===== config.mk =====
export PLATFORM = ihp-sg13g2
export DESIGN_NAME = quadrature_decoder
export DESIGN_NICKNAME = d
export VERILOG_FILES = /design/src/rtl/quadrature_pkg.sv /design/src/rtl/phase_filter.sv /design/src/rtl/quadrature_decoder.sv
export SDC_FILE = /design/constraint.sdc
export NUM_CORES = 1
export LEC_CHECK = 0
export ABC_AREA = 1
export BUFFER_PORTS_ARGS = -buffer_cell sg13g2_buf_2
export CORE_MARGIN = 35
export CORE_UTILIZATION = 40
export CTS_BUF_LIST = sg13g2_buf_4 sg13g2_buf_8 sg13g2_buf_16
export DETAILED_ROUTE_END_ITERATION = 12
export GPL_TIMING_DRIVEN = 0
export RECOVER_POWER = 25
export SYNTH_ARGS = -nofsm -noshare
export SYNTH_HDL_FRONTEND = slang
export SYNTH_HIERARCHICAL = 1
export SYNTH_SLANG_ARGS = --single-unit

===== constraint.sdc =====
create_clock -name CLK -period 1.8 [get_ports CLK]
set_input_delay 0 -clock CLK [delete_from_list [all_inputs] [get_ports CLK]]
set_output_delay 0 -clock CLK [all_outputs]
set_load 0.01 [all_outputs]

===== src/rtl/quadrature_pkg.sv =====
// ----------------------------------------------------------------------------
// quadrature_pkg
// Shared types and helpers for the rotary encoder quadrature decoder.
//   dec_state_t : decoder FSM states (seeding after reset, running)
//   Q00..Q01    : 2-bit {A,B} quadrature states
//   qstep_t     : classification of a (previous, current) state pair
//   quad_step() : classifies a state pair as none / cw / ccw / illegal
// ----------------------------------------------------------------------------
package quadrature_pkg;

  typedef enum logic {
    S_SEED = 1'b0,
    S_RUN  = 1'b1
  } dec_state_t;

  localparam logic [1:0] Q00 = 2'b00;
  localparam logic [1:0] Q10 = 2'b10;
  localparam logic [1:0] Q11 = 2'b11;
  localparam logic [1:0] Q01 = 2'b01;

  typedef enum logic [1:0] {
    QS_NONE    = 2'd0,
    QS_CW      = 2'd1,
    QS_CCW     = 2'd2,
    QS_ILLEGAL = 2'd3
  } qstep_t;

  // Position of a quadrature state on the clockwise ring 00->10->11->01.
  function automatic logic [1:0] quad_pos(input logic [1:0] q);
    logic [1:0] pos;
    case (q)
      Q00:     pos = 2'd0;
      Q10:     pos = 2'd1;
      Q11:     pos = 2'd2;
      default: pos = 2'd3;
    endcase
    return pos;
  endfunction

  // Ring distance (mod 4) decides the move: 1 forward is clockwise,
  // 3 forward is one step back, 2 means both phases flipped at once.
  function automatic qstep_t quad_step(input logic [1:0] prev, input logic [1:0] cur);
    logic [1:0] diff;
    qstep_t     res;
    diff = quad_pos(cur) - quad_pos(prev);
    case (diff)
      2'd0:    res = QS_NONE;
      2'd1:    res = QS_CW;
      2'd3:    res = QS_CCW;
      default: res = QS_ILLEGAL;
    endcase
    return res;
  endfunction

endpackage


===== src/rtl/phase_filter.sv =====
// ----------------------------------------------------------------------------
// phase_filter
// Two-flop synchroniser followed by a stable-count glitch filter for one raw
// encoder phase. The filtered bit only follows the synchronised input after
// it has disagreed with the filtered bit for p_FILT_CYCLES consecutive cycles
// and still disagrees on the following cycle.
//
// Ports:
//   CLK     : system clock
//   RST     : asynchronous active-high reset
//   i_phase : raw phase pin, asynchronous to CLK
//   o_filt  : filtered phase level
// ----------------------------------------------------------------------------
module phase_filter #(
  parameter int unsigned p_FILT_CYCLES = 16
) (
  input  logic CLK,
  input  logic RST,
  input  logic i_phase,
  output logic o_filt
);

  localparam int unsigned CW = $clog2(p_FILT_CYCLES + 1);
  localparam logic [CW-1:0] CNT_TC = CW'(p_FILT_CYCLES);

  logic          sync1;
  logic          sync2;
  logic          filt;
  logic [CW-1:0] stable_cnt;

  always_ff @(posedge CLK or posedge RST) begin
    if (RST) begin
      sync1 <= 1'b0;
      sync2 <= 1'b0;
    end else begin
      sync1 <= i_phase;
      sync2 <= sync1;
    end
  end

  // Any return to agreement before terminal count throws the run away.
  always_ff @(posedge CLK or posedge RST) begin
    if (RST) begin
      filt       <= 1'b0;
      stable_cnt <= '0;
    end else if (sync2 == filt) begin
      stable_cnt <= '0;
    end else if (stable_cnt == CNT_TC) begin
      filt       <= sync2;
      stable_cnt <= '0;
    end else begin
      stable_cnt <= stable_cnt + 1'b1;
    end
  end

  assign o_filt = filt;

endmodule


===== src/rtl/quadrature_decoder.sv =====
// ----------------------------------------------------------------------------
// quadrature_decoder
// Turns raw rotary encoder A/B pins into one-cycle detent step pulses with a
// direction flag, plus a one-cycle error pulse when both filtered phases
// change in the same cycle.
//
// Ports:
//   CLK       : system clock
//   RST       : asynchronous active-high reset
//   i_phase_a : raw encoder phase A (asynchronous)
//   i_phase_b : raw encoder phase B (asynchronous)
//   o_step    : one-cycle pulse per completed detent
//   o_cw      : direction of the current o_step, 1 = clockwise
//   o_err     : one-cycle pulse on an illegal (two-bit) transition
//
// state  | meaning
// -------+---------------------------------------------------------------
// S_SEED | after reset: previous state tracks current, nothing counted
// S_RUN  | quarter-steps accumulated, steps and errors reported
// ----------------------------------------------------------------------------
module quadrature_decoder
  import quadrature_pkg::*;
#(
  parameter int unsigned p_FILT_CYCLES      = 16,
  parameter int unsigned p_STEPS_PER_DETENT = 4
) (
  input  logic CLK,
  input  logic RST,
  input  logic i_phase_a,
  input  logic i_phase_b,
  output logic o_step,
  output logic o_cw,
  output logic o_err
);

  localparam int unsigned AW = $clog2(p_STEPS_PER_DETENT) + 2;
  localparam int unsigned SW = $clog2(p_FILT_CYCLES + 4);

  // Seeding outlasts synchroniser plus filter latency, so a pin level
  // present at reset release settles into prev_q before S_RUN compares.
  localparam logic [SW-1:0]        SEED_LOAD = SW'(p_FILT_CYCLES + 3);
  localparam logic signed [AW-1:0] ACC_ONE   = AW'(1);
  localparam logic signed [AW-1:0] ACC_POS   = AW'(p_STEPS_PER_DETENT);
  localparam logic signed [AW-1:0] ACC_NEG   = -ACC_POS;

  logic                 filt_a;
  logic                 filt_b;
  logic [1:0]           cur_q;
  logic [1:0]           prev_q;
  logic [1:0]           prev_nxt;
  dec_state_t           state;
  dec_state_t           state_nxt;
  logic [SW-1:0]        seed_cnt;
  logic [SW-1:0]        seed_cnt_nxt;
  logic signed [AW-1:0] acc;
  logic signed [AW-1:0] acc_nxt;
  logic signed [AW-1:0] acc_inc;
  logic signed [AW-1:0] acc_dec;
  logic                 step_nxt;
  logic                 cw_nxt;
  logic                 err_nxt;
  qstep_t               qstep;

  phase_filter #(
    .p_FILT_CYCLES(p_FILT_CYCLES)
  ) u_filt_a (
    .CLK     (CLK),
    .RST     (RST),
    .i_phase (i_phase_a),
    .o_filt  (filt_a)
  );

  phase_filter #(
    .p_FILT_CYCLES(p_FILT_CYCLES)
  ) u_filt_b (
    .CLK     (CLK),
    .RST     (RST),
    .i_phase (i_phase_b),
    .o_filt  (filt_b)
  );

  assign cur_q   = {filt_a, filt_b};
  assign qstep   = quad_step(prev_q, cur_q);
  assign acc_inc = acc + ACC_ONE;
  assign acc_dec = acc - ACC_ONE;

  // State register
  always_ff @(posedge CLK or posedge RST) begin
    if (RST) begin
      state    <= S_SEED;
      seed_cnt <= SEED_LOAD;
    end else begin
      state    <= state_nxt;
      seed_cnt <= seed_cnt_nxt;
    end
  end

  // Next-state logic; the seed timer is a down-counter with terminal count 0
  always_comb begin
    state_nxt    = state;
    seed_cnt_nxt = seed_cnt;
    case (state)
      S_SEED: begin
        if (seed_cnt == '0) begin
          state_nxt = S_RUN;
        end else begin
          seed_cnt_nxt = seed_cnt - 1'b1;
        end
      end
      S_RUN:   state_nxt = S_RUN;
      default: state_nxt = S_SEED;
    endcase
  end

  // Output / datapath logic. prev_q follows cur_q every cycle in both states,
  // which also covers the "update previous state on error" case.
  always_comb begin
    prev_nxt = cur_q;
    acc_nxt  = acc;
    step_nxt = 1'b0;
    cw_nxt   = 1'b0;
    err_nxt  = 1'b0;
    if (state == S_RUN) begin
      case (qstep)
        QS_CW: begin
          if (acc_inc == ACC_POS) begin
            step_nxt = 1'b1;
            cw_nxt   = 1'b1;
            acc_nxt  = '0;
          end else begin
            acc_nxt = acc_inc;
          end
        end
        QS_CCW: begin
          if (acc_dec == ACC_NEG) begin
            step_nxt = 1'b1;
            acc_nxt  = '0;
          end else begin
            acc_nxt = acc_dec;
          end
        end
        QS_ILLEGAL: begin
          err_nxt = 1'b1;
          acc_nxt = '0;
        end
        default: acc_nxt = acc;
      endcase
    end
  end

  always_ff @(posedge CLK or posedge RST) begin
    if (RST) begin
      prev_q <= Q00;
      acc    <= '0;
      o_step <= 1'b0;
      o_cw   <= 1'b0;
      o_err  <= 1'b0;
    end else begin
      prev_q <= prev_nxt;
      acc    <= acc_nxt;
      o_step <= step_nxt;
      o_cw   <= cw_nxt;
      o_err  <= err_nxt;
    end
  end

endmodule


==> results.py, run 1 <==
metrics = {
    "yosys": {
        "syn-num-nets": 169,
        "synth-seq-cells": 31,
        "syn_area_per_cell_um2": 16.40,
        "synth-seq-area-share_pct": 56.14,
        "synth_cells": 165,
        "yosys_warnings": 5,
        "ys_types": 19,
        "netlist_area_um2": 2705,
    },
    "power_and_ir_drop": {
        "seqPwrFrac_pct": 71.3,
        "power_frac_comb_pct": 3.7,
        "power.switching_uw": 181.2,
        "vdd_drop_max_mv": 2.901,
        "power_frac_clock_pct": 24.9,
        "p_sw_share_pct": 13.68,
        "leakagePower_nw": 235.8,
        "internal_power_mw": 1.143,
        "power_density_nw_per_um2": 450.3,
    },
    "critical_path": {
        "timing.rr.end": "acc[0]",
        "critical_path_arrival_ns": 1.27,
        "crit_path_max_fanout": 7,
        "path_class": "flip-flop to flip-flop",
        "reg2reg_from": "u_filt_b/o_filt",
        "start_kind": "flip-flop",
        "r2r_slack_ns": 0.62,
        "rr_worst_depth": 8,
        "endpoint_kind": "flip-flop",
        "required_ns": 1.89,
    },
    "run": {
        "maxCapViolCount": 0,
    },
    "clock_tree": {
        "numCtsBuffers": 9,
        "clk_pin_slew_ns": 0.04,
        "cts_resized": 0,
        "clkLatencyLatePin_ns": 0.21,
        "clockBufferDepth": 2,
        "root_buffer": "buf_4",
        "clock-sinks": 31,
        "htree_levels": 3,
        "cts_tree": "built",
    },
    "cells_and_area": {
        "num-fill-cells": 400,
        "final_core_utilization_pct": 45.14,
        "area_delta_synth_final_pct": 8.719,
        "layoutNonFillerInstCount": 185,
        "drive_above_1_share_pct": 21.08,
        "regArea_um2": 1519,
        "multi_input_area_um2": 1049,
        "final_nets": 190,
        "num_antenna_cells": 0,
    },
    "routing": {
        "drt-pass1-iter-count": 4,
        "ant_nets": 0,
        "routed_wl_um": 3366,
        "wl_metal2_um": 1832,
        "drtIter0Drc": 13,
        "routed-wl-metal3_um": 1469,
        "num_vias": 1035,
        "drc": 0,
        "wl_metal4_um": 63,
        "route.detailed.wl_per_inst_um": 18.19,
        "avgViaCountPerCell": 5.595,
    },
    "die": {
        "tap_cells": 0,
        "start_util_pct": 41.52,
        "core_area_um2": 6516,
        "die-area_um2": 23180,
        "core.rowCount": 21,
        "die_w_um": 152.2,
        "io-pin-count": 7,
        "die_y_um": 152.2,
    },
    "place": {
        "dp_cells": 173,
        "hpwl_um": 2552,
        "place_ws_ns": 0.6397,
        "port_buffers": 6,
        "gp_congestion": 0.4793,
    },
    "hold_path": {
        "hp-class": "primary input to async pin",
    },
    "sta": {
        "fin_crit_ns": 1.178,
        "skew_ns": 0.002155,
        "worst_slew_pin_slew_ns": 0.2183,
        "rsz0062_at_grt": "no",
        "drv_fanout": 0,
        "finalSetupTns_ns": 0,
        "fmax_mhz": 848.8,
        "drv_slew": 0,
        "worst_hold_slack_ns": 0.1936,
        "min_period_over_period_pct": 65.45,
        "worst_slack_ns": 0.6219,
        "hold_viol_final": 0,
        "setup_violations": 0,
        "maxSlewHeadroom_pct": 91.29,
    },
    "grt": {
        "grt_pass1_vias": 998,
        "grt_use_total_pct": 2.067,
        "grt_pass1_wl_um": 5378,
        "antenna_found_initial": 0,
        "grt_max_degree": 9,
        "grt_overflow": 0,
    },
    "status": {
        "status": "completed",
    },
}
-- power by group through the flow --
stage / logic (mW) / clock network [mW] / registers, mW
after global routing: 0.0541 / 0.368 / 0.945
after detailed placement: 0.0472 / 0 / 0.954
after CTS: 0.0502 / 0.344 / 0.945
after global placement: 0.0452 / 0 / 0.953
after floorplan: 0.0376 / 0 / 0.952
final: 0.0496 / 0.330 / 0.945
-- what timing repair did --
item	4_1_cts	5_1_grt
hold buffers	2	0
endpoints found under the setup margin	0	0
endpoints found under the hold margin	2	0
setup buffers	0	0
-- metal layers --
layer	share of wire, %	track usage, %
Metal2	54	4.955
Metal4	1.9	0
Metal5	0	0
Metal3	44	3.465
-- sequential cells by signal (all words and copies together) (netlist names), 2 cells and up --
| signal | cells |
|---|---|
| seed_cnt | 5 |
| u_filt_a/stable_cnt | 5 |
| u_filt_b/stable_cnt | 5 |
| acc | 4 |
| prev_q | 2 |
-- cell usage in the layout (no fill, tap or decap), drive strengths merged --
master,n
nor2,16
dlygate4sd3,2
nand2,38
nand3b,1
dfrbpq,31
nand2b,4
o21ai,6
buf,17
mux2,1
nand3,13
xnor2,8
nor2b,10
inv,25
a21oi,2
nor3,11
-- kinds of logic after synthesis --
kind of cell	count (synthesis)	synth area share, %
buffers and inverters	24	5.097
AOI/OAI and AO/OA	8	3.085
and+or+nand+nor	93	30.65
DFF	31	56.14
xor gates and xnor gates	8	4.292
muxes	1	0.7378
-- worst max-delay path, cell delays in order, from the launching register on --
cell and delay (ns):
dfrbpq_1 0.27, inv_4 0.06, nand2_2 0.04, nand3_1 0.16
nand3_1 0.10, nand2_2 0.12, nand2_2 0.07, nand2_2 0.08
mux2_2 0.14
-- final cells by class --
type / count / share of cell area [%]
Inverter: 24 / 4.688
Clock buffer: 9 / 4.442
Timing Repair Buffer: 10 / 3.393
Sequential cell: 31 / 51.63
Multi-Input combinational cell: 110 / 35.66
Clock inverter: 1 / 0.1851
-- stage by stage --
stage	total power, mW	cell area [um^2]
after global placement	0.9985	2760
final	1.324	2941
after detailed placement	1.001	2774
after global routing	1.367	2941
after floorplan	0.9895	2705
after CTS	1.339	2943
-- synth_stat cells --
master    number  area [um^2]
dfrbpq_1      31         1519
nand2_1       25        181.4
inv_1         22        119.8
nor2_1        15        108.9
nand2_2       13        141.5
nand3_1       13        117.9
nor3_1         9        81.65
xnor2_1        8        116.1
nor2b_1        6        54.43
o21ai_1        6        54.43
nand2b_1       4        36.29
nor2b_2        4        50.80
a21oi_2        2        29.03
nor3_2         2        32.66
inv_2          1        7.258
inv_4          1        10.89
mux2_2         1        19.96
nand3b_1       1        12.70
nor2_2         1        10.89
-- worst max path at each step --
stage | startpoint | to | slack (ns)
4_1_cts | u_filt_b/o_filt | acc[0] | 0.63
5_1_grt | u_filt_b/o_filt | acc[3] | 0.53
3_3_place_gp | u_filt_b/o_filt | acc[0] | 0.68
3_5_place_dp | u_filt_b/o_filt | acc[0] | 0.64
2_1_floorplan | u_filt_b/o_filt | acc[0] | 0.79
6_report | u_filt_b/o_filt | acc[0] | 0.62
Power figures use the tool's default switching activity.
==> inputs of run 2 (changes only) <==
clock period = 1.2 ns   (was 1.8 ns; I/O delays follow)
==> results.py, run 2 (same netlist as run 1, synthesis figures left out) <==
metrics = {
    "status": {
        "status": "completed",
    },
    "sta": {
        "worst_slew_pin_slew_ns": 0.2185,
        "setup_violations": 0,
        "drv_fanout": 0,
        "fin_crit_ns": 1.109,
        "drv_slew": 0,
        "hold_viol_final": 0,
        "skew_ns": 0.002631,
        "rsz0062_at_grt": "no",
        "fmax_mhz": 901.8,
        "finalSetupTns_ns": 0,
        "maxSlewHeadroom_pct": 91.29,
        "min_period_over_period_pct": 92.40,
        "worst_slack_ns": 0.09116,
    },
    "clock_tree": {
        "clk_pin_slew_ns": 0.04,
        "clkLatencyLatePin_ns": 0.21,
        "clockBufferDepth": 2,
        "cts_tree": "built",
        "clock-sinks": 31,
        "root_buffer": "buf_4",
        "htree_levels": 3,
        "numCtsBuffers": 9,
    },
    "power_and_ir_drop": {
        "p_sw_share_pct": 13.75,
        "power_density_nw_per_um2": 665.8,
        "vdd_drop_max_mv": 5.482,
        "power.switching_uw": 273.4,
        "leakagePower_nw": 233.9,
        "seqPwrFrac_pct": 71.3,
        "power_frac_comb_pct": 3.8,
        "power_frac_clock_pct": 24.9,
        "internal_power_mw": 1.715,
    },
    "cells_and_area": {
        "layoutNonFillerInstCount": 189,
        "drive_above_1_share_pct": 22.22,
        "num-fill-cells": 395,
        "final_nets": 194,
        "reg_top3": "seed_cnt x5, u_filt_a/stable_cnt x5, u_filt_b/stable_cnt x5",
        "num_antenna_cells": 0,
        "area_delta_synth_final_pct": 10.40,
        "layout_common_cells": "dfrbpq_1, nand2_1, inv_1",
        "final_common_cell": "dfrbpq_1",
    },
    "routing": {
        "wl_metal4_um": 21,
        "avgViaCountPerCell": 5.524,
        "drtIter0Drc": 16,
        "drc": 0,
        "wl_metal2_um": 1932,
        "route.detailed.wl_per_inst_um": 18.13,
        "drt-pass1-iter-count": 4,
        "routed-wl-metal3_um": 1473,
        "ant_nets": 0,
        "num_vias": 1044,
        "routed_wl_um": 3426,
    },
    "die": {
        "io-pin-count": 7,
        "die_w_um": 152.2,
        "die-area_um2": 23180,
        "tap_cells": 0,
        "start_util_pct": 41.52,
        "core.rowCount": 21,
        "core_area_um2": 6516,
        "die_y_um": 152.2,
    },
    "critical_path": {
        "cp_common_cell": "nand2_1",
        "crit_path_max_fanout": 7,
        "path_class": "flip-flop to flip-flop",
        "rr_worst_depth": 11,
        "worstSetupPathDepth": 11,
        "critical_path_arrival_ns": 1.21,
        "start_kind": "flip-flop",
        "cpPeakStageDelay_ns": 0.24,
        "path_buf_inv": 2,
        "path_cells": "nand2_1 > nand2_1 > nand2_1 > nand2_1 > nand2_1 > nand2_2 > buf_4 > inv_2 > nor2b_1 > nand2_1 > nand2_1",
        "cpLargestDelayFamily": "simple AND/OR/NAND/NOR gates",
        "required_ns": 1.30,
        "endpoint_kind": "flip-flop",
        "crit_slowest_cell": "dfrbpq_2",
    },
    "grt": {
        "antenna_found_initial": 0,
        "grt_pass1_vias": 998,
        "grt_max_degree": 9,
        "grt_use_total_pct": 2.067,
        "grt_overflow": 0,
        "grt_pass1_wl_um": 5378,
    },
    "place": {
        "hpwl_um": 2552,
        "port_buffers": 6,
        "place_ws_ns": 0.03972,
        "gp_congestion": 0.4793,
        "dp_cells": 173,
    },
    "hold_path": {
        "hp-class": "primary input to async pin",
    },
    "run": {
        "maxCapViolCount": 0,
    },
}
run 2: worst paths after layout:
kind                       slack (ns)              end       startpoint
max                              0.09           o_step  u_filt_b/o_filt
min                              0.19  u_filt_a/o_filt              RST
max reg2reg                      0.09           o_step  u_filt_b/o_filt
min reg2reg                      0.19   u_filt_a/sync2   u_filt_a/sync1
max in group asynchronous        0.91      seed_cnt[4]              RST
min in group CLK                 0.19   u_filt_a/sync2   u_filt_a/sync1
run 2: area by class of cell:
cell class                      count  area (um^2)  area share [%]
Multi-Input combinational cell    110         1049           35.12
Timing Repair Buffer               14        143.3           4.800
Clock buffer                        9        130.6           4.374
Inverter                           24        137.9           4.617
Clock inverter                      1        5.443          0.1823
Sequential cell                    31         1520           50.91
run 2: routing by layer:
| layer | vias up | GRT usage (%) | share of wire [%] |
|---|---|---|---|
| Metal1 | 589 | - | - |
| Metal2 | 449 | 4.955 | 56 |
| Metal3 | 6 | 3.465 | 43 |
| Metal4 | 0 | 0 | 0.61 |
| Metal5 | - | 0 | 0 |
run 2: power groups by stage:
stage	sequential [mW]	clock (mW)	combinational, mW
global route	1.42	0.552	0.0815
finish	1.42	0.496	0.0748
CTS	1.42	0.517	0.0754
floorplan	1.43	0	0.0563
detailed placement	1.43	0	0.0709
global placement	1.43	0	0.0677
run 2: per-stage QoR:
step                      power [mW]  cell area, um^2  hold WS, ns  utilization (%)
after detailed placement       1.502             2774      0.09140            42.58
after CTS                      2.009             2943       0.1786            45.17
final                          1.988             2987       0.1919            45.84
after floorplan                1.484             2705      0.03223                -
after global placement         1.498             2760      0.09199            42.36
after global routing           2.052             2987       0.1920            45.84
run 2: timing repair:
item	4_1_cts	5_1_grt
hold buffers	2	0
endpoints found under the hold margin	2	0
setup buffers	0	4
resized for setup	0	1
setup endpoints to repair	0	6
==> inputs of run 3 (changes only) <==
BUFFER_PORTS_ARGS = -buffer_cell sg13g2_buf_4   (was -buffer_cell sg13g2_buf_2)
==> results.py, run 3 (same netlist as run 1, synthesis figures left out) <==
metrics = {
    "status": {
        "status": "completed",
    },
    "routing": {
        "avgViaCountPerCell": 5.803,
        "wl_metal4_um": 65,
        "num_vias": 1091,
        "wl_metal2_um": 1931,
        "maxUsedRoutingLayer": "Metal4",
        "drt-pass1-iter-count": 4,
        "drtIter0Drc": 41,
        "ant_nets": 0,
        "routed-wl-metal3_um": 1527,
        "routed_wl_um": 3524,
        "route.detailed.wl_per_inst_um": 18.74,
        "drc": 0,
    },
    "die": {
        "core.rowCount": 21,
        "core_area_um2": 6516,
        "start_util_pct": 41.52,
        "io-pin-count": 7,
        "die_w_um": 152.2,
        "tap_cells": 0,
        "die-area_um2": 23180,
        "die_y_um": 152.2,
    },
    "power_and_ir_drop": {
        "leakagePower_nw": 234.5,
        "power_density_nw_per_um2": 665.4,
        "power_mw": 1.996,
        "vdd_drop_max_mv": 5.246,
    },
    "critical_path": {
        "crit_path_max_fanout": 5,
        "crit_slowest_cell": "dfrbpq_1",
        "path_class": "flip-flop to flip-flop",
        "start_kind": "flip-flop",
        "r2r_slack_ns": 0.06,
        "cpLargestDelayFamily": "simple AND/OR/NAND/NOR gates",
        "cpPeakStageDelay_ns": 0.22,
        "cp_common_cell": "nand2_2",
        "required_ns": 1.30,
        "path_cells": "inv_1 > nand2_2 > nand3_1 > buf_4 > nand2_1 > nand2_1 > nand2_2 > nand2_2 > nand2_2 > mux2_2",
        "endpoint_kind": "flip-flop",
        "critical_path_arrival_ns": 1.24,
        "path_buf_inv": 2,
    },
    "cells_and_area": {
        "final_common_cell": "dfrbpq_1",
        "layout_common_cells": "dfrbpq_1, nand2_1, inv_1",
        "drive_above_1_share_pct": 21.81,
        "final_core_utilization_pct": 46.03,
        "design_area_um2": 2999,
        "layoutNonFillerInstCount": 188,
        "num-fill-cells": 387,
        "num_antenna_cells": 0,
        "reg_top3": "seed_cnt x5, u_filt_a/stable_cnt x5, u_filt_b/stable_cnt x5",
        "final_nets": 193,
        "area_delta_synth_final_pct": 10.87,
    },
    "grt": {
        "grt_overflow": 0,
        "grt_pass1_wl_um": 5572,
        "grt_max_degree": 9,
        "antenna_found_initial": 0,
        "grt_use_total_pct": 2.154,
        "grt_pass1_vias": 1030,
    },
    "clock_tree": {
        "numCtsBuffers": 9,
        "cts_tree": "built",
        "clockBufferDepth": 2,
        "root_buffer": "buf_4",
        "clkLatencyLatePin_ns": 0.22,
        "clk_pin_slew_ns": 0.04,
        "htree_levels": 3,
        "clock-sinks": 31,
    },
    "sta": {
        "finalSetupTns_ns": 0,
        "drv_fanout": 0,
        "worst_hold_slack_ns": 0.1903,
        "setup_violations": 0,
        "skew_ns": 0.003544,
        "worst_slack_ns": 0.05912,
        "maxSlewHeadroom_pct": 90.69,
        "worst_slew_pin_slew_ns": 0.2334,
        "hold_viol_final": 0,
        "fmax_mhz": 876.5,
        "min_period_over_period_pct": 95.07,
        "fin_crit_ns": 1.141,
        "drv_slew": 0,
    },
    "place": {
        "gp_congestion": 0.4794,
        "place_ws_ns": 0.03572,
        "dp_cells": 173,
        "hpwl_um": 2591,
        "postPlaceCellArea_um2": 2807,
        "port_buffers": 6,
    },
    "run": {
        "maxCapViolCount": 0,
    },
    "hold_path": {
        "hp-class": "primary input to async pin",
    },
}
run 3: cell types whose count changed in the layout (fill, tap and decap cells not counted), sizes merged:
cell | before | now
buf | 21 | 20
run 3: worst register-to-register path, stage by stage (launching register included):
cell and delay, ns:
dfrbpq_1 0.22, inv_1 0.07, nand2_2 0.06, nand3_1 0.05, buf_4 0.10, nand2_1 0.08
nand2_1 0.06, nand2_2 0.09, nand2_2 0.07, nand2_2 0.08, mux2_2 0.14
run 3: layout make-up:
type	count	area [um^2]	share of cell area (%)
Clock buffer	9	130.6	4.356
Clock inverter	1	5.443	0.1815
Inverter	24	137.9	4.598
Multi-Input combinational cell	110	1049	34.97
Sequential cell	31	1520	50.70
Timing Repair Buffer	13	156.0	5.203
run 3: per-layer routing:
metal,global-route usage [%],up-vias
Metal1,-,591
Metal5,0,-
Metal3,3.731,11
Metal4,0.07508,0
Metal2,4.936,489
run 3: path summary, 6_finish.rpt:
| path | startpoint | end | cells past startpoint |
|---|---|---|---|
| worst max-delay path | u_filt_a/o_filt | acc[0] | 10 |
| worst min register to register | u_filt_a/sync1 | u_filt_a/sync2 | 0 |
| max in group asynchronous | RST | seed_cnt[4] | 3 |
| min in group CLK | u_filt_a/sync1 | u_filt_a/sync2 | 0 |
| worst min-delay path | RST | u_filt_b/o_filt | 2 |
| worst max register to register | u_filt_a/o_filt | acc[0] | 10 |
run 3: power breakdown:
group / internal (mW) / total (mW) / switching [mW]
Combinational: 0.0355 / 0.0764 / 0.0408
Sequential: 1.40 / 1.42 / 0.0123
Clock: 0.276 / 0.502 / 0.226
Total: 1.72 / 2.00 / 0.279
run 3: timing repair:
| item | 4_1_cts | 5_1_grt |
|---|---|---|
| endpoints found under the hold margin | 2 | 0 |
| hold buffers | 2 | 0 |
| gates resized for setup | 0 | 1 |
| setup buffers | 0 | 3 |
| endpoints found under the setup margin | 0 | 5 |
